$ cat src/rtl/cpu_control_unit.sv
// cpu_control_unit: hardwired Moore control sequencer for the 32-bit datapath.
// Fetches an instruction in T0-T2, latches its opcode, then steps the execute
// T-states one per clock. Every datapath strobe is a decode of the current
// state and the latched opcode. The one exception is PCin in the branch T6
// state, which also follows ConFFQ.
//
// The IR input must already hold the fetched instruction while the sequencer
// is in T2. nop and halt are resolved in that cycle, and the opcode register
// samples IR on the T2->T3 edge.
module cpu_control_unit #(
    parameter int unsigned RESET_CYCLES = 1,
    parameter int unsigned OPC_LSB      = 27
) (
    input  logic        clock,
    input  logic        clear,
    input  logic [31:0] IR,
    input  logic        ConFFQ,
    input  logic        run,
    output logic        dp_clear,
    output logic        PCin,
    output logic        PCout,
    output logic        IncPC,
    output logic        MARin,
    output logic        MDRin,
    output logic        MDRout,
    output logic        MDMuxread,
    output logic        IRin,
    output logic        Yin,
    output logic        Zhighin,
    output logic        Zlowin,
    output logic        Zhighout,
    output logic        Zlowout,
    output logic        HIin,
    output logic        LOin,
    output logic        HIout,
    output logic        LOout,
    output logic        ADD,
    output logic        SUB,
    output logic        MUL,
    output logic        DIV,
    output logic        AND,
    output logic        OR,
    output logic        SHR,
    output logic        SHRA,
    output logic        SHL,
    output logic        ROR,
    output logic        ROL,
    output logic        NEG,
    output logic        NOT,
    output logic        Gra,
    output logic        Grb,
    output logic        Grc,
    output logic        Rin,
    output logic        Rout,
    output logic        BAout,
    output logic        CSEout,
    output logic        RAMread,
    output logic        RAMwrite,
    output logic        InPortout,
    output logic        OutPortin,
    output logic        CONin,
    output logic        running,
    output logic        halted,
    output logic        illegal
);

    localparam logic [3:0] S_RST  = 4'd0;
    localparam logic [3:0] S_IDLE = 4'd1;
    localparam logic [3:0] S_T0   = 4'd2;
    localparam logic [3:0] S_T1   = 4'd3;
    localparam logic [3:0] S_T2   = 4'd4;
    localparam logic [3:0] S_T3   = 4'd5;
    localparam logic [3:0] S_T4   = 4'd6;
    localparam logic [3:0] S_T5   = 4'd7;
    localparam logic [3:0] S_T6   = 4'd8;
    localparam logic [3:0] S_T7   = 4'd9;
    localparam logic [3:0] S_HALT = 4'd10;

    localparam logic [4:0] OP_LD   = 5'd0;
    localparam logic [4:0] OP_LDI  = 5'd1;
    localparam logic [4:0] OP_ST   = 5'd2;
    localparam logic [4:0] OP_ADD  = 5'd3;
    localparam logic [4:0] OP_SUB  = 5'd4;
    localparam logic [4:0] OP_AND  = 5'd5;
    localparam logic [4:0] OP_OR   = 5'd6;
    localparam logic [4:0] OP_ROR  = 5'd7;
    localparam logic [4:0] OP_ROL  = 5'd8;
    localparam logic [4:0] OP_SHR  = 5'd9;
    localparam logic [4:0] OP_SHRA = 5'd10;
    localparam logic [4:0] OP_SHL  = 5'd11;
    localparam logic [4:0] OP_ADDI = 5'd12;
    localparam logic [4:0] OP_ANDI = 5'd13;
    localparam logic [4:0] OP_ORI  = 5'd14;
    localparam logic [4:0] OP_MUL  = 5'd15;
    localparam logic [4:0] OP_DIV  = 5'd16;
    localparam logic [4:0] OP_NEG  = 5'd17;
    localparam logic [4:0] OP_NOT  = 5'd18;
    localparam logic [4:0] OP_BR   = 5'd19;
    localparam logic [4:0] OP_IN   = 5'd22;
    localparam logic [4:0] OP_OUT  = 5'd23;
    localparam logic [4:0] OP_MFHI = 5'd24;
    localparam logic [4:0] OP_MFLO = 5'd25;
    localparam logic [4:0] OP_NOP  = 5'd26;
    localparam logic [4:0] OP_HALT = 5'd27;

    localparam logic [3:0] RST_LAST = 4'(RESET_CYCLES - 1);

    logic [3:0] state;
    logic [3:0] state_nxt;
    logic [3:0] rst_cnt;
    logic [4:0] opc;
    logic [4:0] ir_opc;
    logic [3:0] last_st;
    logic [3:0] boundary_st;
    logic       op_alu;
    logic       op_imm;
    logic       op_mem;
    logic       op_muldiv;
    logic       op_negnot;
    logic       op_io;
    logic       op_legal;

    // Only the opcode field matters here; the rest of IR belongs to the datapath.
    logic unused_ir;
    assign unused_ir = ^IR;

    assign ir_opc = IR[OPC_LSB +: 5];

    // Classify the latched opcode into instruction families.
    always_comb begin
        op_alu    = opc inside {[OP_ADD:OP_SHL]};
        op_imm    = opc inside {OP_ADDI, OP_ANDI, OP_ORI};
        op_mem    = opc inside {OP_LD, OP_LDI, OP_ST};
        op_muldiv = opc inside {OP_MUL, OP_DIV};
        op_negnot = opc inside {OP_NEG, OP_NOT};
        op_io     = opc inside {OP_IN, OP_OUT, OP_MFHI, OP_MFLO};
        op_legal  = op_alu | op_imm | op_mem | op_muldiv | op_negnot | op_io
                  | (opc == OP_BR);
    end

    // Last execute state of the latched instruction, i.e. its instruction boundary.
    always_comb begin
        last_st = S_T3;
        if (op_alu || op_imm || opc == OP_LDI) begin
            last_st = S_T5;
        end else if (opc == OP_LD || opc == OP_ST) begin
            last_st = S_T7;
        end else if (op_muldiv || opc == OP_BR) begin
            last_st = S_T6;
        end else if (op_negnot) begin
            last_st = S_T4;
        end
    end

    assign boundary_st = run ? S_T0 : S_IDLE;

    // Next-state sequencing: reset hold, idle, fetch, execute and halt.
    always_comb begin
        state_nxt = state;
        case (state)
            S_RST:  if (rst_cnt == RST_LAST) state_nxt = S_IDLE;
            S_IDLE: if (run) state_nxt = S_T0;
            S_T0:   state_nxt = S_T1;
            S_T1:   state_nxt = S_T2;
            S_T2: begin
                if (ir_opc == OP_HALT)     state_nxt = S_HALT;
                else if (ir_opc == OP_NOP) state_nxt = boundary_st;
                else                       state_nxt = S_T3;
            end
            S_T3, S_T4, S_T5, S_T6, S_T7: begin
                if (state == last_st) state_nxt = boundary_st;
                else                  state_nxt = state + 4'd1;
            end
            S_HALT: state_nxt = S_HALT;
            default: state_nxt = S_RST;
        endcase
    end

    // State, reset-hold counter and latched opcode registers.
    // NOTE: sequential state uses non-blocking assignments so every register
    // samples pre-edge values regardless of statement order.
    always_ff @(posedge clock or negedge clear) begin
        if (!clear) begin
            state   <= S_RST;
            rst_cnt <= 4'd0;
            opc     <= 5'd0;
        end else begin
            state   <= state_nxt;
            rst_cnt <= (state == S_RST) ? rst_cnt + 4'd1 : 4'd0;
            if (state == S_T2) opc <= ir_opc;
        end
    end

    // Moore output decode of state and latched opcode.
    // NOTE: every output gets a default before the case so no path leaves one
    // unassigned, which would otherwise infer a latch.
    always_comb begin
        {PCin, PCout, IncPC, MARin, MDRin, MDRout, MDMuxread, IRin, Yin} = '0;
        {Zhighin, Zlowin, Zhighout, Zlowout, HIin, LOin, HIout, LOout} = '0;
        {ADD, SUB, MUL, DIV, AND, OR, SHR, SHRA, SHL, ROR, ROL, NEG, NOT} = '0;
        {Gra, Grb, Grc, Rin, Rout, BAout, CSEout} = '0;
        {RAMread, RAMwrite, InPortout, OutPortin, CONin} = '0;
        dp_clear = (state == S_RST);
        running  = (state >= S_T0) && (state <= S_T7);
        halted   = (state == S_HALT);
        illegal  = 1'b0;
        case (state)
            S_T0: {PCout, MARin, IncPC, Zlowin} = '1;
            S_T1: {Zlowout, PCin, MDMuxread, RAMread, MDRin} = '1;
            S_T2: {MDRout, IRin} = '1;
            S_T3: begin
                if (op_alu || op_imm) begin
                    {Grb, Rout, Yin} = '1;
                end else if (op_mem) begin
                    {Grb, BAout, Yin} = '1;
                end else if (op_muldiv) begin
                    {Gra, Rout, Yin} = '1;
                end else if (op_negnot) begin
                    {Grb, Rout, Zlowin} = '1;
                    NEG = (opc == OP_NEG);
                    NOT = (opc == OP_NOT);
                end else if (opc == OP_BR) begin
                    {Gra, Rout, CONin} = '1;
                end else if (opc == OP_IN) begin
                    {Gra, Rin, InPortout} = '1;
                end else if (opc == OP_OUT) begin
                    {Gra, Rout, OutPortin} = '1;
                end else if (opc == OP_MFHI || opc == OP_MFLO) begin
                    {Gra, Rin} = '1;
                    HIout = (opc == OP_MFHI);
                    LOout = (opc == OP_MFLO);
                end
                illegal = !op_legal;
            end
            S_T4: begin
                if (op_alu) begin
                    {Grc, Rout, Zlowin} = '1;
                    ADD  = (opc == OP_ADD);
                    SUB  = (opc == OP_SUB);
                    AND  = (opc == OP_AND);
                    OR   = (opc == OP_OR);
                    ROR  = (opc == OP_ROR);
                    ROL  = (opc == OP_ROL);
                    SHR  = (opc == OP_SHR);
                    SHRA = (opc == OP_SHRA);
                    SHL  = (opc == OP_SHL);
                end else if (op_imm) begin
                    {CSEout, Zlowin} = '1;
                    ADD = (opc == OP_ADDI);
                    AND = (opc == OP_ANDI);
                    OR  = (opc == OP_ORI);
                end else if (op_mem) begin
                    {CSEout, ADD, Zlowin} = '1;
                end else if (op_muldiv) begin
                    {Grb, Rout, Zhighin, Zlowin} = '1;
                    MUL = (opc == OP_MUL);
                    DIV = (opc == OP_DIV);
                end else if (op_negnot) begin
                    {Zlowout, Gra, Rin} = '1;
                end else if (opc == OP_BR) begin
                    {PCout, Yin} = '1;
                end
            end
            S_T5: begin
                if (op_alu || op_imm || opc == OP_LDI) begin
                    {Zlowout, Gra, Rin} = '1;
                end else if (opc == OP_LD || opc == OP_ST) begin
                    {Zlowout, MARin} = '1;
                end else if (op_muldiv) begin
                    {Zlowout, LOin} = '1;
                end else if (opc == OP_BR) begin
                    {CSEout, ADD, Zlowin} = '1;
                end
            end
            S_T6: begin
                if (opc == OP_LD) begin
                    {MDMuxread, RAMread, MDRin} = '1;
                end else if (opc == OP_ST) begin
                    {Gra, Rout, MDRin} = '1;
                end else if (op_muldiv) begin
                    {Zhighout, HIin} = '1;
                end else if (opc == OP_BR) begin
                    Zlowout = 1'b1;
                    PCin    = ConFFQ;
                end
            end
            S_T7: begin
                if (opc == OP_LD) begin
                    {MDRout, Gra, Rin} = '1;
                end else if (opc == OP_ST) begin
                    RAMwrite = 1'b1;
                end
            end
            default: ;
        endcase
    end

endmodule

$ cat config.mk
export PLATFORM = asap7
export DESIGN_NAME = cpu_control_unit
export DESIGN_NICKNAME = d
export VERILOG_FILES = /design/src/rtl/cpu_control_unit.sv
export SDC_FILE = /design/constraint.sdc
export NUM_CORES = 1
export LEC_CHECK = 0
export BUFFER_PORTS_ARGS = -buffer_cell BUFx2_ASAP7_75t_R
export CAP_MARGIN = 25
export CORE_MARGIN = 1.5
export CORE_UTILIZATION = 49
export CORNER = BC
export CTS_CLUSTER_SIZE = 30
export DETAILED_ROUTE_END_ITERATION = 10
export MAX_ROUTING_LAYER = M5
export PLACE_DENSITY = 0.91
export SLEW_MARGIN = 25
export SYNTH_ARGS = -nofsm -noshare
export SYNTH_HDL_FRONTEND = slang
export SYNTH_SLANG_ARGS = --single-unit
$ cat constraint.sdc
# times in ps, capacitances in fF
create_clock -name clock -period 280 [get_ports clock]
set_clock_uncertainty 15 [all_clocks]
set_input_delay 0 -clock clock [delete_from_list [all_inputs] [get_ports clock]]
set_output_delay 0 -clock clock [all_outputs]
set_load 3 [all_outputs]
==> results of run 1 <==
==> per-layer routing <==
metal,vias to the layer above,GRT usage
M2,1111,0.164
M4,23,0.0127
M3,168,0.125
M5,0,0.0251
M1,862,-
M7,-,-
M6,0,-
==> cell type report <==
type,count,share of cell area
clock buffers,4,0.00982
inverters,12,0.0177
multi-input cells,158,0.527
flip-flops and latches,13,0.166
well taps,48,0.0471
tie cells,13,0.0191
repair buffers,85,0.214
==> sequential cells by signal (all words and copies together) (netlist names) <==
signal	flops
state	4
opc	5
rst_cnt	4
==> worst min-delay path, delay by kind of cell <==
kind	cells	cell delay, ps
buf+inv	5	69
==> final timing paths <==
path,start,slack [ps],to
hold / removal,clear,-0.7,state[2]
hold reg to reg,rst_cnt[2],38,rst_cnt[2]
setup / recovery,opc[1],11,Gra
setup reg to reg,opc[1],36,state[1]
max in group asynchronous,clear,236,opc[0]
min in group clock,IR[29],3,opc[2]
==> metrics by stage <==
step | util | area (um^2) | worst slack (ps) | hold slack (ps) | cells
finish | 0.674 | 29.7 | 10.6 | -0.651 | 333
global route | 0.674 | 29.7 | 2.72 | 1.45 | 333
CTS | 0.666 | 29.3 | 3.92 | 0.0941 | 329
detailed placement | 0.624 | 27.5 | 37.4 | -10.9 | 304
global placement | 0.624 | 27.5 | 39.6 | -10.8 | 304
floorplan | - | 23.6 | 56.1 | -31.9 | 216
==> power groups by stage <==
stage	logic, mW	registers [mW]	clock network [mW]
final	0.623	0.147	0.0417
after global routing	0.647	0.149	0.0440
after CTS	0.593	0.159	0.0414
after detailed placement	0.571	0.161	0
after global placement	0.566	0.160	0
after floorplan	0.561	0.117	0
==> placed cells by master (no fill, tap or decap), drive strengths merged <==
master and instances:
AO222 1, XNOR2 2, BUF 89, OAI21 6, OR2 6, AO221 4
NAND2 6, AO32 3, OA211 5, AO22 1, OA21 9, AND3 35
XOR2 3, INV 12, DFFASRHQN 13, AO21 22, OR3 8, NOR2 10
AND4 4, OR4 4, AND2 27, AOI211 1, AOI21 1, TIEHI 13
==> timing repair <==
| item | in CTS | in global routing |
|---|---|---|
| endpoints found under the hold margin | 21 | 0 |
| setup endpoints to repair | 0 | 1 |
| hold buffers | 21 | 0 |
| setup buffers | 0 | 4 |
==> cells by family after synthesis <==
| family | count (synthesis) | synth area share |
|---|---|---|
| AO/OA/AOI/OAI | 53 | 0.247 |
| XOR/XNOR | 5 | 0.0354 |
| buffers and inverters | 32 | 0.107 |
| flip-flops | 13 | 0.213 |
| other | 1 | 0.00189 |
| AND/OR/NAND/NOR | 100 | 0.395 |
==> results.sh, run 1 <==
export IMPL_netlist_instances=204
export IMPL_crit_type="flip-flop to output port"
export IMPL_core_um2=44.1
export IMPL_top_layer="M5"
export IMPL_insertion_delay_ps=31
export IMPL_seqPwrFrac=0.181
export IMPL_die_w_um=9.87
export IMPL_cp_depth=7
export IMPL_synth_cell_types=33
export IMPL_num_vias=2164
export IMPL_fill_cells=224
export IMPL_clockBufferDepth=2
export IMPL_yosys_area_top_type="DFFASRHQNx1"
export IMPL_track_usage=0.0872
export IMPL_crit_top_cell="AO21x1"
export IMPL_gp_congestion=0.615
export IMPL_critPathTopFamily="flip-flops"
export IMPL_endpoint_kind="output port"
export IMPL_holdWs_ps=-0.651
export IMPL_wl_per_cell_um=1.66
export IMPL_worst_slew_pin_slew_ps=75.8
export IMPL_min_period_ps=269
export IMPL_path_cells="INVx1, AND2x2, OA211x2, AO21x1, AO21x1, OR3x1, BUFx2"
export IMPL_rsz0062_at_grt="false"
export IMPL_r2r_cells=6
export IMPL_layout_drive_gt1_share=0.512
export IMPL_start_util=0.524
export IMPL_drv_slew=0
export IMPL_drc_errors=0
export IMPL_synth_most_common_cell="AND3x1"
export IMPL_synth_top_area_frac=0.213
export IMPL_finalWirelength_um=552
export IMPL_cp_max_fo=12
export IMPL_syn_avg_cell_area_um2=0.113
export IMPL_grt_pass1_vias=1907
export IMPL_violations="hold timing"
export IMPL_antenna_left=0
export IMPL_cap_violations=0
export IMPL_final_hold_viol_count=3
export IMPL_cts_tree="done"
export IMPL_multiInputGateArea_um2=15.6
export IMPL_clk_pin_slew_ps=19
export IMPL_clock_sinks=13
export IMPL_via_per_inst=6.50
export IMPL_slowest_stage="DFFASRHQNx1"
export IMPL_grt_pass1_wl_um=894
export IMPL_swShare=0.483
export IMPL_critPathArrivalTime_ps=254
export IMPL_ctsResizeCount=0
export IMPL_p_int_uw=420
export IMPL_pwr_share_clk=0.051
export IMPL_fin_crit_sh=0.962
export IMPL_synthFlopType="DFFASRHQNx1"
export IMPL_slowest_delay_ps=73
export IMPL_total_leakage_power_nw=19.3
export IMPL_synth_cells_most_frequent="AND3x1, AND2x2, AO21x1, DFFASRHQNx1"
export IMPL_io_buffers=54
export IMPL_setup_violations=0
export IMPL_p_switching_uw=392
export IMPL_drtIter0Drc=31
export IMPL_power_density_nw_per_um2=27300
export IMPL_synth_seq_cells=13
export IMPL_grt_max_degree=14
export IMPL_area_delta_synth_final_pct=28.6
export IMPL_async_reset_ff_frac=1.00
export IMPL_die_h_um=9.87
export IMPL_crit_buf_inv=2
export IMPL_final_nets=322
export IMPL_grt_overflow=0
export IMPL_relSlewSlack=0.763
export IMPL_status="finished with violations"
export IMPL_startpoint_type="flip-flop"
export IMPL_dr_wl_m4_um=55
export IMPL_regArea_um2=4.93
export IMPL_wl_m3_um=252
export IMPL_std_cell_rows=24
export IMPL_drt_pass1_iterations=4
export IMPL_cts_buffers=3
export IMPL_boundaryPins=82
export IMPL_cts_htree_levels=1
export IMPL_fmax_mhz=3710
export IMPL_comb_power_share=0.767
export IMPL_yosysSeqAreaShare=0.213
export IMPL_synth_area_um2=23.1
export IMPL_dieArea_um2=97.3
export IMPL_min_path_type="input pin to async pin"
export IMPL_crit_required_ps=265
export IMPL_diodes=0
export IMPL_hpwl_um=432
export IMPL_ir_worst_vdd_uv=5870
export IMPL_fin_tns_setup_ps=0
export IMPL_finalPower_uw=812
export IMPL_cts_root_buf="BUFx2"
export IMPL_synthTopCellsByArea="DFFASRHQNx1, AND3x1, AND2x2"
export IMPL_yosys_warnings=1
export IMPL_m2Wirelength_um=219
(Power assumes the default switching activity.)
==> inputs of run 2 (changes only) <==
Settings changed: PLACE_DENSITY 0.91 to 0.92.
==> run 2 against run 1 <==
The run now ends clean. Register-to-register slack lost 2 ps. Fmax down 1.3%. Die area unchanged. Clock-buffer cell count stayed put. Sequential share of layout area hardly changed. Critical path depth stayed put. Worst setup slack lost 3.6 ps. Combinational power down 0.8%. Largest power group unchanged.
==> results.sh, run 2 (synthesized netlist as in run 1, its figures left out) <==
export IMPL_power_density_nw_per_um2=27300
export IMPL_fin_ws_ps=7.04
export IMPL_holdWs_ps=0.224
export IMPL_dieArea_um2=97.3
export IMPL_final_hold_viol_count=0
export IMPL_dp_slack_ps=31.9
export IMPL_clockBufferDepth=2
export IMPL_start_util=0.524
export IMPL_dr_wl_m4_um=70
export IMPL_relSlewSlack=0.760
export IMPL_cts_tree="done"
export IMPL_crit_top_cell="AO21x1"
export IMPL_multiInputGateArea_um2=15.6
export IMPL_layout_drive_gt1_share=0.511
export IMPL_hpwl_um=429
export IMPL_setup_violations=0
export IMPL_insertion_delay_ps=30
export IMPL_boundaryPins=82
export IMPL_grt_pass1_wl_um=873
export IMPL_final_common_cell="BUFx2"
export IMPL_area_delta_synth_final_pct=28.2
export IMPL_startpoint_type="flip-flop"
export IMPL_fill_cells=256
export IMPL_std_cell_rows=24
export IMPL_rsz0062_at_grt="false"
export IMPL_final_core_util=0.672
export IMPL_clk_pin_slew_ps=17
export IMPL_core_um2=44.1
export IMPL_die_w_um=9.87
export IMPL_finalPower_uw=807
export IMPL_drv_slew=0
export IMPL_endpoint_kind="output port"
export IMPL_fin_cells=332
export IMPL_wl_per_cell_um=1.66
export IMPL_fin_crit_sh=0.975
export IMPL_antenna_left=0
export IMPL_status="complete, no violations"
export IMPL_track_usage=0.0857
export IMPL_min_path_type="input pin to async pin"
export IMPL_critPathArrivalTime_ps=258
export IMPL_drtIter0Drc=32
export IMPL_numPlacedInstances=303
export IMPL_clock_sinks=13
export IMPL_wl_m3_um=240
export IMPL_fmax_mhz=3660
export IMPL_ctsResizeCount=0
export IMPL_largest_register_ffs=5
export IMPL_crit_required_ps=265
export IMPL_cts_root_buf="BUFx2"
export IMPL_grt_overflow=0
export IMPL_placed_area_um2=27.4
export IMPL_total_leakage_power_nw=19.2
export IMPL_final_nets=321
export IMPL_m2Wirelength_um=224
export IMPL_regArea_um2=4.93
export IMPL_cts_htree_levels=1
export IMPL_ir_worst_vdd_uv=5740
export IMPL_cts_buffers=3
export IMPL_top_layer="M5"
export IMPL_drc_errors=0
export IMPL_finalWirelength_um=551
export IMPL_grt_max_degree=15
export IMPL_reg_largest_list="opc (5), rst_cnt (4), state (4)"
export IMPL_io_buffers=54
export IMPL_slowest_stage="DFFASRHQNx1"
export IMPL_gp_congestion=0.600
export IMPL_via_per_inst=6.39
export IMPL_worst_slew_pin_slew_ps=76.9
export IMPL_drt_pass1_iterations=3
export IMPL_die_h_um=9.87
export IMPL_slowest_delay_ps=68
export IMPL_num_vias=2122
export IMPL_cp_max_fo=12
export IMPL_cap_violations=0
export IMPL_min_period_ps=273
export IMPL_fin_tns_setup_ps=0
export IMPL_crit_type="flip-flop to output port"
export IMPL_diodes=0
export IMPL_ff2ff_setup_slack_ps=34
export IMPL_path_cells="AND2x2, AND2x4, OA211x2, AO21x1, AO21x1, OR3x1, BUFx2"
export IMPL_final_cell_mix="BUFx2, AND3x1, AND2x2, AO21x1"
export IMPL_regMostFlops="opc"
export IMPL_fin_area_um2=29.6
export IMPL_grt_pass1_vias=1877
==> run 2: path summary, 6_finish.rpt <==
check                           depth (start not counted)        from          to
max in group asynchronous                               5       clear      opc[3]
worst min-delay path                                    5       clear    state[0]
worst max register to register                          6      opc[1]    state[1]
worst min register to register                          2  rst_cnt[2]  rst_cnt[2]
min in group clock                                      5      IR[30]      opc[3]
worst max-delay path                                    7      opc[3]         Gra
==> run 2: cell type report <==
type / instances / area share
clock buffer: 4 / 0.00985
inverter: 12 / 0.0177
multi-input combinational: 158 / 0.528
sequential: 13 / 0.166
tap: 48 / 0.0473
tie: 13 / 0.0192
timing repair buffer: 84 / 0.211
==> run 2: timing repair <==
item	CTS	global route
hold buffers	21	0
setup buffers	2	2
hold endpoints to repair	21	0
setup endpoints to repair	1	1
==> run 2: worst max-delay path, delay by kind of cell, from the launching register on <==
family                 cells  cell delay [ps]
AO/OA/AOI/OAI              3               65
AND/OR/NAND/NOR            3               74
buffers and inverters      1               17
flip-flops                 1               68
==> run 2: report_power, final <==
part / leakage, nW / switching [mW] / internal, mW
clock network: 0.174 / 0.0224 / 0.0190
registers: 1.42 / 0.0515 / 0.0961
logic: 17.6 / 0.316 / 0.302
total: 19.2 / 0.390 / 0.417
==> run 2: metal layers <==
metal,vias up,track usage
M4,16,0.0226
M5,0,0.0174
M7,-,-
M6,0,-
M2,1093,0.156
M1,859,-
M3,154,0.125
==> inputs of run 3 (changes only) <==
Settings changed: ABC_AREA set to 1, CORE_UTILIZATION 49 to 50, CTS_CLUSTER_SIZE 30 to unset.
==> run 3 against run 2 <==
Worst hold slack better by 0.27 ps. Clock-buffer cell count stayed put. Largest power group unchanged. Via count is 10% higher. Design area is 9.9% higher. Worst setup slack better by 1.4 ps. Highest routed layer unchanged. Critical path type unchanged. Non-clock buffer count is 3 lower. Synthesized cell count is 14% higher.
==> results.sh, run 3 <==
export IMPL_cts_root_buf="BUFx2"
export IMPL_total_leakage_power_nw=19.6
export IMPL_track_usage=0.102
export IMPL_grtUsagem2=0.178
export IMPL_final_nets=356
export IMPL_num_vias=2339
export IMPL_cts_buffers=3
export IMPL_final_hold_viol_count=0
export IMPL_crit_top_cell="NAND3x1"
export IMPL_final_core_util=0.687
export IMPL_startpoint="opc[1]"
export IMPL_worstHoldPathCells=5
export IMPL_worst_slew_pin_slew_ps=59.5
export IMPL_grt_pass1_vias=2187
export IMPL_fmax_mhz=3680
export IMPL_relSlewSlack=0.814
export IMPL_grt_pass1_wl_um=1040
export IMPL_synth_area_um2=25.0
export IMPL_regArea_um2=4.93
export IMPL_clock_sinks=13
export IMPL_cp_depth=9
export IMPL_critPathArrivalTime_ps=257
export IMPL_hold_start="IR[28]"
export IMPL_core_um2=47.4
export IMPL_drtIter0Drc=42
export IMPL_drc_errors=0
export IMPL_yosys_warnings=1
export IMPL_r2r_cells=11
export IMPL_dp_slack_ps=24.7
export IMPL_finalWirelength_um=657
export IMPL_insertion_delay_ps=31
export IMPL_antenna_left=0
export IMPL_crit_required_ps=265
export IMPL_ir_worst_vdd_uv=5320
export IMPL_grt_overflow=0
export IMPL_die_h_um=10.1
export IMPL_synthTopCellsByArea="DFFASRHQNx1, NOR2x1, AO21x1"
export IMPL_fin_tns_setup_ps=0
export IMPL_fin_crit_sh=0.970
export IMPL_start_util=0.527
export IMPL_cts_htree_levels=1
export IMPL_final_cell_mix="BUFx2, INVx1, NOR2x1, AO21x1"
export IMPL_status="complete, no violations"
export IMPL_fin_ws_ps=8.48
export IMPL_synth_cells_most_frequent="INVx1, NOR2x1, AO21x1, AND3x1, NAND2x1"
export IMPL_async_reset_ff_frac=1.00
export IMPL_synth_cell_types=28
export IMPL_wl_per_cell_um=1.78
export IMPL_multiInputGateArea_um2=17.5
export IMPL_final_common_cell="BUFx2"
export IMPL_regMostFlops="opc"
export IMPL_endpoint_kind="output port"
export IMPL_setup_violations=0
export IMPL_m4_usage=0.0214
export IMPL_min_path_type="input pin to flip-flop"
export IMPL_gp_congestion=0.632
export IMPL_min_period_ps=272
export IMPL_synth_top_area_frac=0.197
export IMPL_grt_util_m3=0.165
export IMPL_slowest_delay_ps=61
export IMPL_path_cells="INVx2, NOR2x1, INVx1, OR4x1, AND3x1, NAND3x1, OAI21x1, NAND3x1, BUFx2"
export IMPL_reg2reg_from="opc[1]"
export IMPL_finalPower_uw=977
export IMPL_yosysSeqAreaShare=0.197
export IMPL_netlist_instances=232
export IMPL_drt_pass1_iterations=3
export IMPL_hpwl_um=540
export IMPL_yosys_area_top_type="DFFASRHQNx1"
export IMPL_boundaryPins=82
export IMPL_cp_max_fo=5
export IMPL_clockBufferDepth=2
export IMPL_fill_cells=269
export IMPL_cap_violations=0
export IMPL_diodes=0
export IMPL_cts_tree="done"
export IMPL_die_w_um=10.1
export IMPL_dieArea_um2=101
export IMPL_via_per_inst=6.34
export IMPL_area_delta_synth_final_pct=30.3
export IMPL_std_cell_rows=25
export IMPL_drv_slew=0
export IMPL_critPathTopFamily="simple AND/OR/NAND/NOR gates"
export IMPL_io_buffers=54
export IMPL_synth_seq_cells=13
export IMPL_synthFlopType="DFFASRHQNx1"
export IMPL_syn_avg_cell_area_um2=0.108
export IMPL_grt_max_degree=19
export IMPL_crit_type="flip-flop to output port"
export IMPL_clk_pin_slew_ps=17
export IMPL_rsz0062_at_grt="false"
export IMPL_layout_drive_gt1_share=0.373
export IMPL_synth_most_common_cell="INVx1"
export IMPL_crit_buf_inv=3
export IMPL_reg_largest_list="opc (5), rst_cnt (4), state (4)"
export IMPL_power_density_nw_per_um2=30000
export IMPL_startpoint_type="flip-flop"
export IMPL_largest_register_ffs=5
export IMPL_busiest_layer="M2"
export IMPL_slowest_stage="DFFASRHQNx1"
run 3: changes by cell type in the layout (fill, tap and decap cells not counted), sizes merged, moves of 8 or more:
cell,change
INV,+25
AND2,-13
NOR2,+22
OR3,-8
NAND2,+16
AND3,-14
run 3: worst register-to-register path, stage by stage (launching register included):
cell and delay [ps]:
DFFASRHQNx1 61, INVx2 15, NOR2x1 21, INVx1 15, NOR2x1 16, INVx1 15, NAND3x1 17, XOR2x2 28
NOR3x1 11, INVx1 11, NAND2x1 9, AOI21x1 10
run 3: path summary, 6_finish.rpt:
path	endpoint	slack [ps]
max in group asynchronous	opc[0]	237
max	Gra	8
min in group asynchronous	rst_cnt[2]	2
min reg2reg	rst_cnt[0]	32
max reg2reg	state[0]	23
min	opc[1]	0.5
run 3: what timing repair did:
item	in CTS	in global routing
setup buffers	0	3
gates resized for setup	0	0
setup endpoints to repair	0	1
endpoints found under the hold margin	21	0
hold buffers	18	0
run 3: cell families after synthesis:
| logic type | Yosys count | share of synthesized area |
|---|---|---|
| other | 1 | 0.00175 |
| xor gates and xnor gates | 4 | 0.0257 |
| buffers and inverters | 47 | 0.101 |
| DFF | 13 | 0.197 |
| and+or+nand+nor | 118 | 0.472 |
| AOI/OAI and AO/OA | 49 | 0.202 |
run 3: power by group:
group	total, mW	leakage, nW	internal (mW)	switching, mW
Combinational	0.794	18.0	0.307	0.486
Sequential	0.142	1.43	0.104	0.0381
Clock	0.0414	0.174	0.0190	0.0224
Total	0.977	19.6	0.430	0.547
run 3: cell type report:
class                           count  area share
Multi-Input combinational cell    171       0.537
Timing Repair Buffer               81       0.189
Tie cell                           13      0.0175
Sequential cell                    13       0.151
Clock buffer                        4     0.00896
Tap cell                           50      0.0448
Inverter                           37      0.0511
run 3: per-stage QoR:
stage / hold slack, ps / area [um^2] / std cells
floorplan: -31.9 / 25.5 / 244
global placement: -10.5 / 30.6 / 344
detailed placement: -10.5 / 30.6 / 344
CTS: 0.697 / 32.2 / 366
global route: 0.199 / 32.5 / 369
finish: 0.498 / 32.5 / 369
run 3: per-layer routing:
metal / wire length (um) / part of all wire
M5: 17 / 0.026
M4: 68 / 0.10
M6: 0 / 0
M3: 323 / 0.49
M7: 0 / 0
M2: 248 / 0.38
